**src/rtl/rideup_pkg.sv**
```systemverilog
// Shared types and default constants for the elevator travel scheduler.
package rideup_pkg;

  typedef enum logic [1:0] {
    IDLE = 2'd0,
    MOVE = 2'd1,
    DOOR = 2'd2
  } state_e;

  localparam int FLOOR_W           = 4;
  localparam int DEF_NUM_FLOORS    = 10;
  localparam int DEF_TRAVEL_CYCLES = 8;
  localparam int DEF_DOOR_CYCLES   = 6;

  function automatic int max_int(input int a, input int b);
    return (a > b) ? a : b;
  endfunction

endpackage

```
**src/rtl/ride_timer.sv**
```systemverilog
// Wrapping interval timer shared by floor travel and door hold timing.
// done is high while the count sits at term; an enabled count at term wraps to 0.
module ride_timer #(
  parameter int W = 4
) (
  input  logic         clk,
  input  logic         reset,
  input  logic         clr,
  input  logic         en,
  input  logic [W-1:0] term,
  output logic         done
);

  logic [W-1:0] cnt_q;

  assign done = (cnt_q == term);

  always_ff @(posedge clk) begin
    if (!reset || clr) begin
      cnt_q <= '0;
    end else if (en) begin
      cnt_q <= done ? '0 : cnt_q + 1'b1;
    end
  end

endmodule

```
**src/rtl/elevator_ctrl.sv**
```systemverilog
// SCAN travel scheduler driving an external BCD floor counter and the car door.
// Define ELEVATOR_EMERG_EN to add the emerg input (recall to floor 0, door held open).
module elevator_ctrl
  import rideup_pkg::*;
#(
  parameter int NUM_FLOORS    = DEF_NUM_FLOORS,
  parameter int TRAVEL_CYCLES = DEF_TRAVEL_CYCLES,
  parameter int DOOR_CYCLES   = DEF_DOOR_CYCLES
) (
  input  logic                  clk,
  input  logic                  reset,
`ifdef ELEVATOR_EMERG_EN
  input  logic                  emerg,
`endif
  input  logic [NUM_FLOORS-1:0] req,
  input  logic [FLOOR_W-1:0]    floor,
  output logic                  cnt_en,
  output logic                  cnt_up_down,
  output logic                  door_open,
  output logic                  moving,
  output logic [NUM_FLOORS-1:0] pending,
  output state_e                dbg_state
);

  localparam int TW = $clog2(max_int(TRAVEL_CYCLES, DOOR_CYCLES));

  state_e                  state_q, state_d;
  logic                    dir_q, dir_d;
  logic                    arrive_q, arrive_d;
  logic [NUM_FLOORS-1:0]   pending_q, pending_d, clr;
  logic [NUM_FLOORS-1:0]   here_m, above_m, below_m;
  logic                    here_hit, above_any, below_any, ahead, behind;
  logic                    at_bottom, emerg_w, step;
  logic                    tmr_clr, tmr_en, tmr_done;
  logic [TW-1:0]           tmr_term;

`ifdef ELEVATOR_EMERG_EN
  assign emerg_w = emerg;
`else
  assign emerg_w = 1'b0;
`endif

  always_comb begin
    here_m  = '0;
    above_m = '0;
    below_m = '0;
    for (int i = 0; i < NUM_FLOORS; i++) begin
      here_m[i]  = (FLOOR_W'(i) == floor);
      above_m[i] = (FLOOR_W'(i) > floor);
      below_m[i] = (FLOOR_W'(i) < floor);
    end
  end

  assign here_hit  = |(pending_q & here_m);
  assign above_any = |(pending_q & above_m);
  assign below_any = |(pending_q & below_m);
  assign ahead     = dir_q ? above_any : below_any;
  assign behind    = dir_q ? below_any : above_any;
  assign at_bottom = (floor == '0);

  // Terminal count depends only on the registered state, keeping done loop-free.
  assign tmr_term = (state_q == DOOR) ? TW'(DOOR_CYCLES - 1) : TW'(TRAVEL_CYCLES - 1);

  ride_timer #(.W(TW)) u_timer (
    .clk   (clk),
    .reset (reset),
    .clr   (tmr_clr),
    .en    (tmr_en),
    .term  (tmr_term),
    .done  (tmr_done)
  );

  always_comb begin
    state_d  = state_q;
    dir_d    = dir_q;
    arrive_d = arrive_q;
    clr      = '0;
    tmr_clr  = 1'b0;
    tmr_en   = 1'b0;
    step     = 1'b0;
    unique case (state_q)
      IDLE: begin
        tmr_clr = 1'b1;
        if (emerg_w) begin
          if (at_bottom) begin
            state_d = DOOR;
          end else begin
            dir_d    = 1'b0;
            arrive_d = 1'b0;
            state_d  = MOVE;
          end
        end else if (here_hit) begin
          clr     = here_m;
          state_d = DOOR;
        end else if (ahead) begin
          arrive_d = 1'b0;
          state_d  = MOVE;
        end else if (behind) begin
          dir_d    = ~dir_q;
          arrive_d = 1'b0;
          state_d  = MOVE;
        end
      end
      MOVE: begin
        if (!arrive_q) begin
          tmr_en = 1'b1;
          if (tmr_done) begin
            step     = 1'b1;
            arrive_d = 1'b1;
          end
        end else begin
          // One cycle after the step the counter shows the new floor.
          arrive_d = 1'b0;
          tmr_clr  = 1'b1;
          if (emerg_w) begin
            if (at_bottom)  state_d = DOOR;
            else if (dir_q) state_d = IDLE;
          end else if (here_hit) begin
            clr     = here_m;
            state_d = DOOR;
          end else if (!ahead) begin
            state_d = IDLE;
          end
        end
      end
      DOOR: begin
        clr = here_m;
        if (emerg_w && at_bottom) begin
          tmr_clr = 1'b1;
        end else if (!emerg_w && |(req & here_m)) begin
          tmr_clr = 1'b1;
        end else begin
          tmr_en = 1'b1;
          if (tmr_done) begin
            arrive_d = 1'b0;
            if (emerg_w) begin
              dir_d   = 1'b0;
              state_d = MOVE;
            end else if (ahead) begin
              state_d = MOVE;
            end else if (behind) begin
              dir_d   = ~dir_q;
              state_d = MOVE;
            end else begin
              state_d = IDLE;
            end
          end
        end
      end
      default: state_d = IDLE;
    endcase
  end

  assign pending_d = emerg_w ? '0 : ((pending_q | req) & ~clr);

  always_ff @(posedge clk) begin
    if (!reset) begin
      state_q   <= IDLE;
      dir_q     <= 1'b1;
      arrive_q  <= 1'b0;
      pending_q <= '0;
    end else begin
      state_q   <= state_d;
      dir_q     <= dir_d;
      arrive_q  <= arrive_d;
      pending_q <= pending_d;
    end
  end

  assign cnt_en      = step;
  assign cnt_up_down = dir_q;
  assign door_open   = (state_q == DOOR);
  assign moving      = (state_q == MOVE);
  assign pending     = pending_q;
  assign dbg_state   = state_q;

endmodule

```
**config.mk**
```make
export PLATFORM = ihp-sg13g2
export DESIGN_NAME = elevator_ctrl
export DESIGN_NICKNAME = d
export VERILOG_FILES = /design/src/rtl/rideup_pkg.sv /design/src/rtl/ride_timer.sv /design/src/rtl/elevator_ctrl.sv
export SDC_FILE = /design/constraint.sdc
export NUM_CORES = 1
export LEC_CHECK = 0
export BUFFER_PORTS_ARGS = -buffer_cell sg13g2_buf_2
export CORE_UTILIZATION = 60
export CTS_BUF_LIST = sg13g2_buf_4
export CTS_CLUSTER_DIAMETER = 100
export CTS_CLUSTER_SIZE = 5
export DETAILED_ROUTE_END_ITERATION = 8
export GPL_TIMING_DRIVEN = 0
export PLACE_DENSITY = 0.85
export SLEW_MARGIN = 15
export SYNTH_ARGS = -nofsm -noshare
export SYNTH_HDL_FRONTEND = slang
export SYNTH_HIERARCHICAL = 1
export SYNTH_SLANG_ARGS = --single-unit
```
**constraint.sdc**
```tcl
create_clock -name clk -period 4.03 [get_ports clk]
set_clock_uncertainty 0.1 [all_clocks]
set_input_delay 0.6045 -clock clk [delete_from_list [all_inputs] [get_ports clk]]
set_output_delay 0.6045 -clock clk [all_outputs]
set_load 0.005 [all_outputs]
```
---- Yosys cells after proc, flatten, opt, wreduce, memory -nomap -nowiden ----
Index checks and enable logic that the tools add are counted.
word-level totals
  bits in registers ....................... 17
  latch bits .............................. 0
  RAM bits ................................ 0
  bits in read-only memories .............. 0
  input port bits ......................... 16
  output and inout bits ................... 16
  logic and storage cells ................. 104
  memories kept ........................... 0
cells by class
  add/sub/neg operators ................... 1
  multipliers ............................. 0
  div/mod/pow operators ................... 0
  $lt $le $gt $ge ......................... 19
  equality and inequality tests ........... 19
  shift operators ......................... 0
  muxes and demuxes ....................... 39
  bitwise gates (word level) .............. 8
  reductions and logical operators ........ 13
operator list
  operator                                                                     count
  10-bit bitwise AND                                                           5
  10-bit OR reduction                                                          4
  10-bit one-hot mux with 3 select lines                                       1
  1-bit 2-to-1 mux                                                             21
  10-bit 2-to-1 mux                                                            2
  2-bit 2-to-1 mux                                                             9
  3-bit by 4-bit equality test with 1-bit output, first input constant         4
  3-bit by 4-bit > comparator with 1-bit output, first input constant          4
  3-bit by 4-bit less-than comparator with 1-bit output, first input constant  4
  10-bit inverter                                                              1
  10-bit OR                                                                    1
  5-bit AND reduction                                                          2
  2-bit by 4-bit equality test with 1-bit output, first input constant         2
  4-bit equality test, first input constant                                    2
  2-bit by 4-bit > comparator with 1-bit output, first input constant          2
  4-bit > comparator, first input constant                                     2
  1-bit by 4-bit less-than comparator with 1-bit output, first input constant  2
  2-bit by 4-bit less-than comparator with 1-bit output, first input constant  2
  4-bit less-than comparator, first input constant                             2
  3-bit inequality test, second input constant                                 2
  1-bit one-hot mux with 3 select lines                                        2
  2-bit one-hot mux with 3 select lines                                        1
  1-bit by 4-bit equality test with 1-bit output, first input constant         1
  1-bit by 4-bit > comparator with 1-bit output, first input constant          1
  17 further kinds                                                             20

---- Depth between registers and ports, before layout ----
Gate-level depths: netlist of run 1.
  depth in word-level cells ............... 9
  gate-level depth with buffers ........... 9
  mapped depth without buffers ............ 9

---- Hierarchy ----
The synthesis of run 1 kept the hierarchy.
modules (own cells, without submodules)
  module         instances  cells each  area an instance (sq um)  seq. area each (sq um)
  elevator_ctrl  1          176         2360.2                    685.8
  ride_timer     1          27          402.8                     147.0

---- Worst setup path after synthesis of run 1 ----
No wires, ideal clock.
  path kind ............................... input-to-reg
  from .................................... input floor[1]
  to ...................................... register u_timer.cnt_q[2]
  arrival ................................. 1.559 ns
  required time ........................... 3.805 ns
  path slack .............................. 2.246 ns
  stages on the path ...................... 9
  buffers on the path ..................... 1
  cell sequence ........................... buf_8 mux2_1 nand3_1 nand4_1 nor2_1 a21o_1 nand4_1 a21o_1 a21oi_1
RTL lines
  what                                                                          RTL line              source
  from (decl)                                                                   elevator_ctrl.sv:16   input logic [FLOOR_W-1:0] floor,
  1-bit by 4-bit equality test with 1-bit output, or another cell as far along  elevator_ctrl.sv:48   here_m[i] = (FLOOR_W'(i) == floor);
  10-bit bitwise AND (*)                                                        elevator_ctrl.sv:130  end else if (!emerg_w && |(req & here_m)) begin
  10-bit OR reduction (*)                                                       elevator_ctrl.sv:130
  1-bit 2-to-1 mux (*)                                                          elevator_ctrl.sv:130
  1-bit one-hot mux with 2 select lines (*)                                     elevator_ctrl.sv:81   unique case (state_q)
  named net tmr_en                                                              elevator_ctrl.sv:34   logic tmr_clr, tmr_en, tmr_done;
  to (signal assigned)                                                          ride_timer.sv:22      cnt_q <= done ? '0 : cnt_q + 1'b1;
  to (decl)                                                                     ride_timer.sv:14      logic [W-1:0] cnt_q;
Mark *: on every way through the listed nets, which the timed path passes. The rest lies on a longest branch.
A chain may end at the register's enable or synchronous reset.

---- Worst setup path in the final report of run 1 ----
  from .................................... register state_q[1] (netlist: dbg_state[1])
  to ...................................... output cnt_en
between the ends
  cells in the longest elaborated chain, start to end .. 6
ends and longest elaborated chain
  what                    RTL line              source
  from (decl)             elevator_ctrl.sv:27   state_e state_q, state_d;
  from (signal assigned)  elevator_ctrl.sv:163  state_q <= state_d;
  2-bit equality test     elevator_ctrl.sv:62   assign tmr_term = (state_q == DOOR) ? TW'(DOOR_CYCLES - 1) : TW'(TRAVEL_CYCLES - 1);
  2-bit 2-to-1 mux        elevator_ctrl.sv:62
  named net tmr_term[1]   elevator_ctrl.sv:35   logic [TW-1:0] tmr_term;
  3-bit equality test     ride_timer.sv:16      assign done = (cnt_q == term);
  named net tmr_done      elevator_ctrl.sv:34
  1-bit 2-to-1 mux        elevator_ctrl.sv:107  if (tmr_done) begin
  1-bit 2-to-1 mux        elevator_ctrl.sv:105  if (!arrive_q) begin
  1-bit 2-to-1 mux        elevator_ctrl.sv:81
  to (decl)               elevator_ctrl.sv:17   output logic cnt_en,
The timed path passes the listed nets, and every way through them passes these cells.

==> results of run 1 <==
==> stage by stage <==
step | utilization [%] | power (mW) | hold slack, ns
4_1_cts | 76.5 | 0.469 | 0.241
6_report | 76.5 | 0.468 | 0.237
5_1_grt | 76.5 | 0.492 | 0.255
2_1_floorplan | - | 0.336 | 0.195
3_5_place_dp | 74.4 | 0.377 | 0.228
3_3_place_gp | 73.1 | 0.371 | 0.214
==> layout by cell type (no fill, tap or decap), drive strengths merged, types with 8 or more instances in the layout <==
cell type   n
nor2       22
nor2b       8
inv        16
a22oi      10
nand2      15
buf        51
dfrbpq     17
nor4        8
o21ai      17
tiehi      21
nand3      12
a21oi      23
==> power groups by stage <==
stage	Combinational, mW	Clock [mW]	Sequential (mW)
after floorplan	0.0795	0	0.257
after global placement	0.110	0	0.261
after detailed placement	0.116	0	0.261
after CTS	0.116	0.0933	0.259
after global routing	0.130	0.100	0.261
final	0.117	0.0918	0.259
==> metal layers <==
metal	GRT usage (%)	vias up
Metal5	0	-
Metal4	0.554	0
Metal3	12.2	58
Metal2	22.0	730
Metal1	-	834
==> critical path, stage by stage, from the launching register on <==
cell      delay [ns]
dfrbpq_1        0.25
nor2b_1         0.21
inv_1           0.14
xor2_1          0.15
nor3_2          0.21
and2_1          0.13
buf_2           0.07
==> how the worst max path moves through the flow <==
stage,startpoint,end,cells past startpoint
after global placement,floor[1],u_timer/cnt_q[2],9
after CTS,dbg_state[1],cnt_en,6
after floorplan,floor[1],u_timer/cnt_q[2],9
after global routing,dbg_state[1],cnt_en,6
after detailed placement,floor[1],u_timer/cnt_q[2],11
final,dbg_state[1],cnt_en,6
==> synthesized netlist by cell type, drive strengths merged <==
cell     n  area [um^2]
or3      3         38.1
nand3b   1         12.7
a21oi   23          220
mux2     7          127
nor2    22          163
dfrbpq  17          833
a221oi   1         14.5
and2     5         45.4
or2      2         18.1
nor3     7         85.3
nand4    5         54.4
nor4     8         98.0
buf     10          230
xor2     3         43.5
nor2b    8         76.2
nand2   15          109
a22oi   10          108
tiehi    2         14.5
inv     13         72.6
o21ai   17          154
nand3   12          109
a21o     7         90.7
nand2b   5         45.4
==> flip-flops by register name, summed over array words and instances, names as in the netlist <==
register / count
pending: 10
cnt_up_down: 1
dbg_state: 2
u_timer/cnt_q: 3
arrive_q: 1
==> logic make-up after synthesis <==
kind of cell    Yosys count  synth area share [%]
simple gates             93                  30.9
buf+inv                  23                  11.0
other cells               2                 0.525
mux                       7                  4.60
compound gates           58                  21.3
xor+xnor                  3                  1.58
flops                    17                  30.1
==> final cells by class <==
class,count,area (um^2)
clock buffers,5,72.6
multi-input cells,161,1610
repair buffers,36,312
inverters,13,72.6
flip-flops and latches,17,833
clock inverters,3,16.3
plain buffers,10,230
fillers,237,1020
tie cells,21,152
==> results.md, run 1 <==
* Final Worst Setup Slack at 1.96 ns
* Net Switching at 0.120 mW
* Root Driver: buf_4
* Seq/Total Area, Yosys at a little under a third
* Max VDD drop at 1140 uV
* Area of the mapped netlist at approximately 2800 um^2
* Fin area at 3300 um^2
* Antenna diodes at 0
* Placed cell count at 258
* TritonCTS Buffers at 5
* Layout Nets at between 200 and 300
* Final Hold Viols at 0
* Final setup viols at 0
* Setup TNS at 0 ns
* Least-Margin Pin Slew at 0.239 ns
* Worst reg-to-reg path cell count at 9
* Clk pin slew, worst setup/hold paths at 0.04 ns
* Pwr/cell area at 142 nW/um^2
* I/O Pins at 32
* Post-route minimum period at slightly above 2 ns
* Vias post-DR at 1,622
* Max cap viols at 0
* Starting DRT DRC Count at 185
* DIE WIDTH at 103 um
* Die Span Y at 103 um
* Final cell count without fillers at 266
* Pre-Repair DR Iteration Count at 4
* Initial antenna violation count at 0
* Synth-to-layout area growth at 19.5%
* WL per Instance at 22.9 um
* Grt ovf at 0
* GPL Wtd Cong at 0.510
* WP data required at 3.33 ns
* Clock power share at 19.6%
* Post-synthesis register bit count at 17
* YS warnings at 4
* Count of pins over their slew limit at 0
* Hold path startpoint: u_timer/cnt_q[2]
* Synth unique cells at 32
* Pre-CTS setup slack at around 1.8 ns
* Slew Limit Headroom at 90.5%
* Post-cts gate resize count at 0
* ANT nets after route at 0
* Status: complete, no violations
* Die ar. at 10,600 um^2
* Max-fanout violation count at 0
* Share of layout cells above drive strength 1 at 18.8%
* Post-CTS setup buffers at 0
* Post-synthesis area per instance at 13.6 um^2
* WL Metal2 at 3120 um
* Logic pwr share at roughly 25%
* Cts hold-fix bufs at 0
* Core area at 4320 um^2
* Vias/cell at 6.10
* CP endpoint kind: output pin
* DRC viols at 0
* Initial Util at 64.0%
* Tap cells at 0
* Hold depth at 2
* Drt total wl at 6090 um
* Tcrit/Tclk final at about half
* TritonCTS clock tree: done
* Skew-Pair Late Insertion Delay at roughly 0.19 ns
* Reg2Reg Setup Slack at 2.26 ns
* HPWL Detailed at 4790 um
* Number of global-route vias before repair at 1,646
* Port Buffer Count at 28
* Largest net degree at the start of global routing at 9
* Switching portion of total power at around 26%
* Tot GR Track Use at 8.36%
* CTS H-tree depth at 2
* Metal3 WL at ~2600 um
* Std-Cell Rows at 17
* Top Metal Used: Metal4
* Hold EP: u_timer/cnt_q[2]
* # clock sinks at 17
* Gate Count Post-Synth at approximately 200
* Leak at 77.1 nW
* Arr. time, crit path at 1.36 ns
* First-pass GRT wire length at 10,000 um
* Worst setup SP type: flop
* Cell area after placement at 3210 um^2
* Routed Metal4 length at 338 um
* Clock buffer depth at 2
* Setup repair after global routing missed its margin: no
* HP Class: reg2reg
* Worst reg2reg endpoint: cnt_up_down
* Worst reg2reg startpoint: dbg_state[1]
* Crit path kind: reg2out
* Crit path max fanout at 7
* Int Power at 0.349 mW
* Register share of total power at 55.4%
* Achievable Freq at a little under 500 MHz
(Power assumes the default switching activity.)
==> inputs of run 2 (changes only) <==
--- a/config.mk
+++ b/config.mk
@@ -6,13 +6,13 @@
 export NUM_CORES = 1
 export LEC_CHECK = 0
 export BUFFER_PORTS_ARGS = -buffer_cell sg13g2_buf_2
-export CORE_UTILIZATION = 60
+export CORE_UTILIZATION = 58
 export CTS_BUF_LIST = sg13g2_buf_4
 export CTS_CLUSTER_DIAMETER = 100
 export CTS_CLUSTER_SIZE = 5
 export DETAILED_ROUTE_END_ITERATION = 8
 export GPL_TIMING_DRIVEN = 0
-export PLACE_DENSITY = 0.85
+export PLACE_DENSITY = 0.83
 export SLEW_MARGIN = 15
 export SYNTH_ARGS = -nofsm -noshare
 export SYNTH_HDL_FRONTEND = slang
==> constraint.sdc (replaced) <==
create_clock -name clk -period 1.91 [get_ports clk]
set_clock_uncertainty 0.1 [all_clocks]
set_input_delay 0.2865 -clock clk [delete_from_list [all_inputs] [get_ports clk]]
set_output_delay 0.2865 -clock clk [all_outputs]
set_load 0.005 [all_outputs]
==> run 2 against run 1 <==
Net effect: clock power grew 110%; largest power group unchanged; flip-flop and latch count is the same; routed wire length grew 4.2%; setup slack lost 1.8 ns; combinational power grew 110%; sequential power grew 110%; global-route usage grew 0.18 points.
==> results.md, run 2 (synthesis gave the netlist of run 1 again) <==
* Least-Margin Pin Slew at 0.228 ns
* Layout Nets at 281
* Final Worst Setup Slack at 0.162 ns
* Area of the multi-input gates at 1610 um^2
* Post-layout util at 74.9%
* Fill count at 221
* CP delay by family, top: simple AND/OR/NAND/NOR gates
* Grt ovf at 0
* Routed Metal4 length at 641 um
* First-pass GRT wire length at 10,400 um
* Crit path max fanout at 7
* WL Metal2 at 3100 um
* DIE WIDTH at 104 um
* Total stage count of the critical path at 9
* Core area at 4410 um^2
* Setup repair after global routing missed its margin: no
* Pre-CTS setup slack at -0.0298 ns
* Final Hold Viols at 0
* Worst reg2reg startpoint: dbg_state[1]
* Tcrit/Tclk final at roughly 90%
* Crit-path max cell delay at between 0.2 and 0.3 ns
* CTS H-tree depth at 2
* I/O Pins at 32
* Achievable Freq at 572 MHz
* Pwr/cell area at ~300 nW/um^2
* WL per Instance at 23.9 um
* Initial Util at 62.6%
* WP data required at 1.88 ns
* Share of layout cells above drive strength 1 at 18.8%
* Reg2Reg Setup Slack at 0.16 ns
* Post-CTS setup buffers at 0
* Worst setup path end: cnt_up_down
* Register area at 833 um^2
* Arr. time, crit path at roughly 1.7 ns
* Vias post-DR at 1,663
* Metal3 WL at 2610 um
* Drt total wl at 6350 um
* Tot GR Track Use at about 8.5%
* DRC viols at 0
* Count of pins over their slew limit at 0
* Starting DRT DRC Count at between 200 and 250
* TritonCTS Buffers at 5
* Max VDD drop at 2510 uV
* HP Class: in2reg
* Port Buffer Count at 28
* Setup crit start: dbg_state[1]
* CP Cell Sequence: nor2b_1 > inv_1 > xor2_1 > nor3_2 > inv_1 > nor4_1 > a21o_2 > mux2_1 > and2_1
* CP dominant cell by count: inv_1
* Antenna diodes at 0
* Skew-Pair Late Insertion Delay at 0.18 ns
* Number of global-route vias before repair at 1,687
* Std-Cell Rows at 17
* Status: complete, no violations
* Largest net degree at the start of global routing at 9
* Crit path kind: reg2reg
* ANT nets after route at 0
* Setup TNS at 0 ns
* Pwr Total at 0.991 mW
* Root Driver: buf_4
* CP endpoint kind: flop
* Slew Limit Headroom at between 90% and 100%
* Leak at 87.0 nW
* Post-cts gate resize count at 0
* Worst path bufs/invs at 2
* Max FFs per register at 10
* Worst reg2reg endpoint: cnt_up_down
* Post-route minimum period at 1.75 ns
* Worst setup SP type: flop
* Most common cell after layout, fill and taps aside: buf_2
* TritonCTS clock tree: done
* Hold path startpoint: req[8]
* Worst reg-to-reg path cell count at 9
* Final cell count without fillers at 266
* Final setup viols at 0
* # clock sinks at 17
* Vias/cell at between 6 and 7
* HPWL Detailed at approximately 5000 um
* Placed cell count at 258
* Clock buffer depth at 2
* Clk pin slew, worst setup/hold paths at 0.04 ns
* Initial antenna violation count at 0
* Die Span Y at 104 um
* Max cap viols at 0
* Die ar. at 10,800 um^2
* Pre-Repair DR Iteration Count at 4
* GPL Wtd Cong at 0.530
* Max-fanout violation count at 0
* Synth-to-layout area growth at 19.5%
* Tap cells at 0
* CP max stage cell: dfrbpq_1
* Commonest non-fill, non-tap cells in the layout: buf_2 (28), a21oi_1 (21), nor2_1 (21), tiehi (21)
* Cts hold-fix bufs at 0
[run 2: cell counts in the layout (fill, tap and decap cells not counted)]
No cell type changed its count.
[run 2: stage by stage]
step           hold WS [ns]  instance area, um^2
2_1_floorplan         0.195                 2900
3_3_place_gp          0.212                 3160
3_5_place_dp          0.225                 3210
4_1_cts               0.199                 3300
5_1_grt               0.207                 3300
6_report              0.204                 3300
[run 2: per-layer routing]
| layer | track usage [%] | part of all wire, % | up-vias |
|---|---|---|---|
| Metal1 | - | - | 836 |
| Metal2 | 22.0 | 49 | 710 |
| Metal3 | 12.0 | 41 | 117 |
| Metal4 | 1.76 | 10 | 0 |
| Metal5 | 0 | 0 | - |
[run 2: report_power, final]
part | total (mW) | internal, mW | switching, mW
combinational | 0.250 | 0.120 | 0.131
clock | 0.194 | 0.101 | 0.0930
sequential | 0.546 | 0.515 | 0.0314
[run 2: area by class of cell]
cell class,instances,share of cell area (%)
Inverter,13,2.20
Timing Repair Buffer,36,9.45
Clock inverter,3,0.495
Sequential cell,17,25.2
Buffer,10,6.98
Multi-Input combinational cell,161,48.8
Clock buffer,5,2.20
Tie cell,21,4.62
[run 2: tightest hold or removal path: cells and delay by family]
family                 cells  cell delay (ns)
AOI/OAI and AO/OA          2             0.11
buffers and inverters      1             0.06
[run 2: how the worst min path moves through the flow]
stage	endpoint	cells after the start	slack [ns]
after floorplan	u_timer/cnt_q[2]	2	0.19
after global placement	u_timer/cnt_q[2]	2	0.21
after detailed placement	u_timer/cnt_q[2]	2	0.22
after CTS	pending[8]	3	0.20
after global routing	pending[8]	3	0.21
final	pending[8]	3	0.20
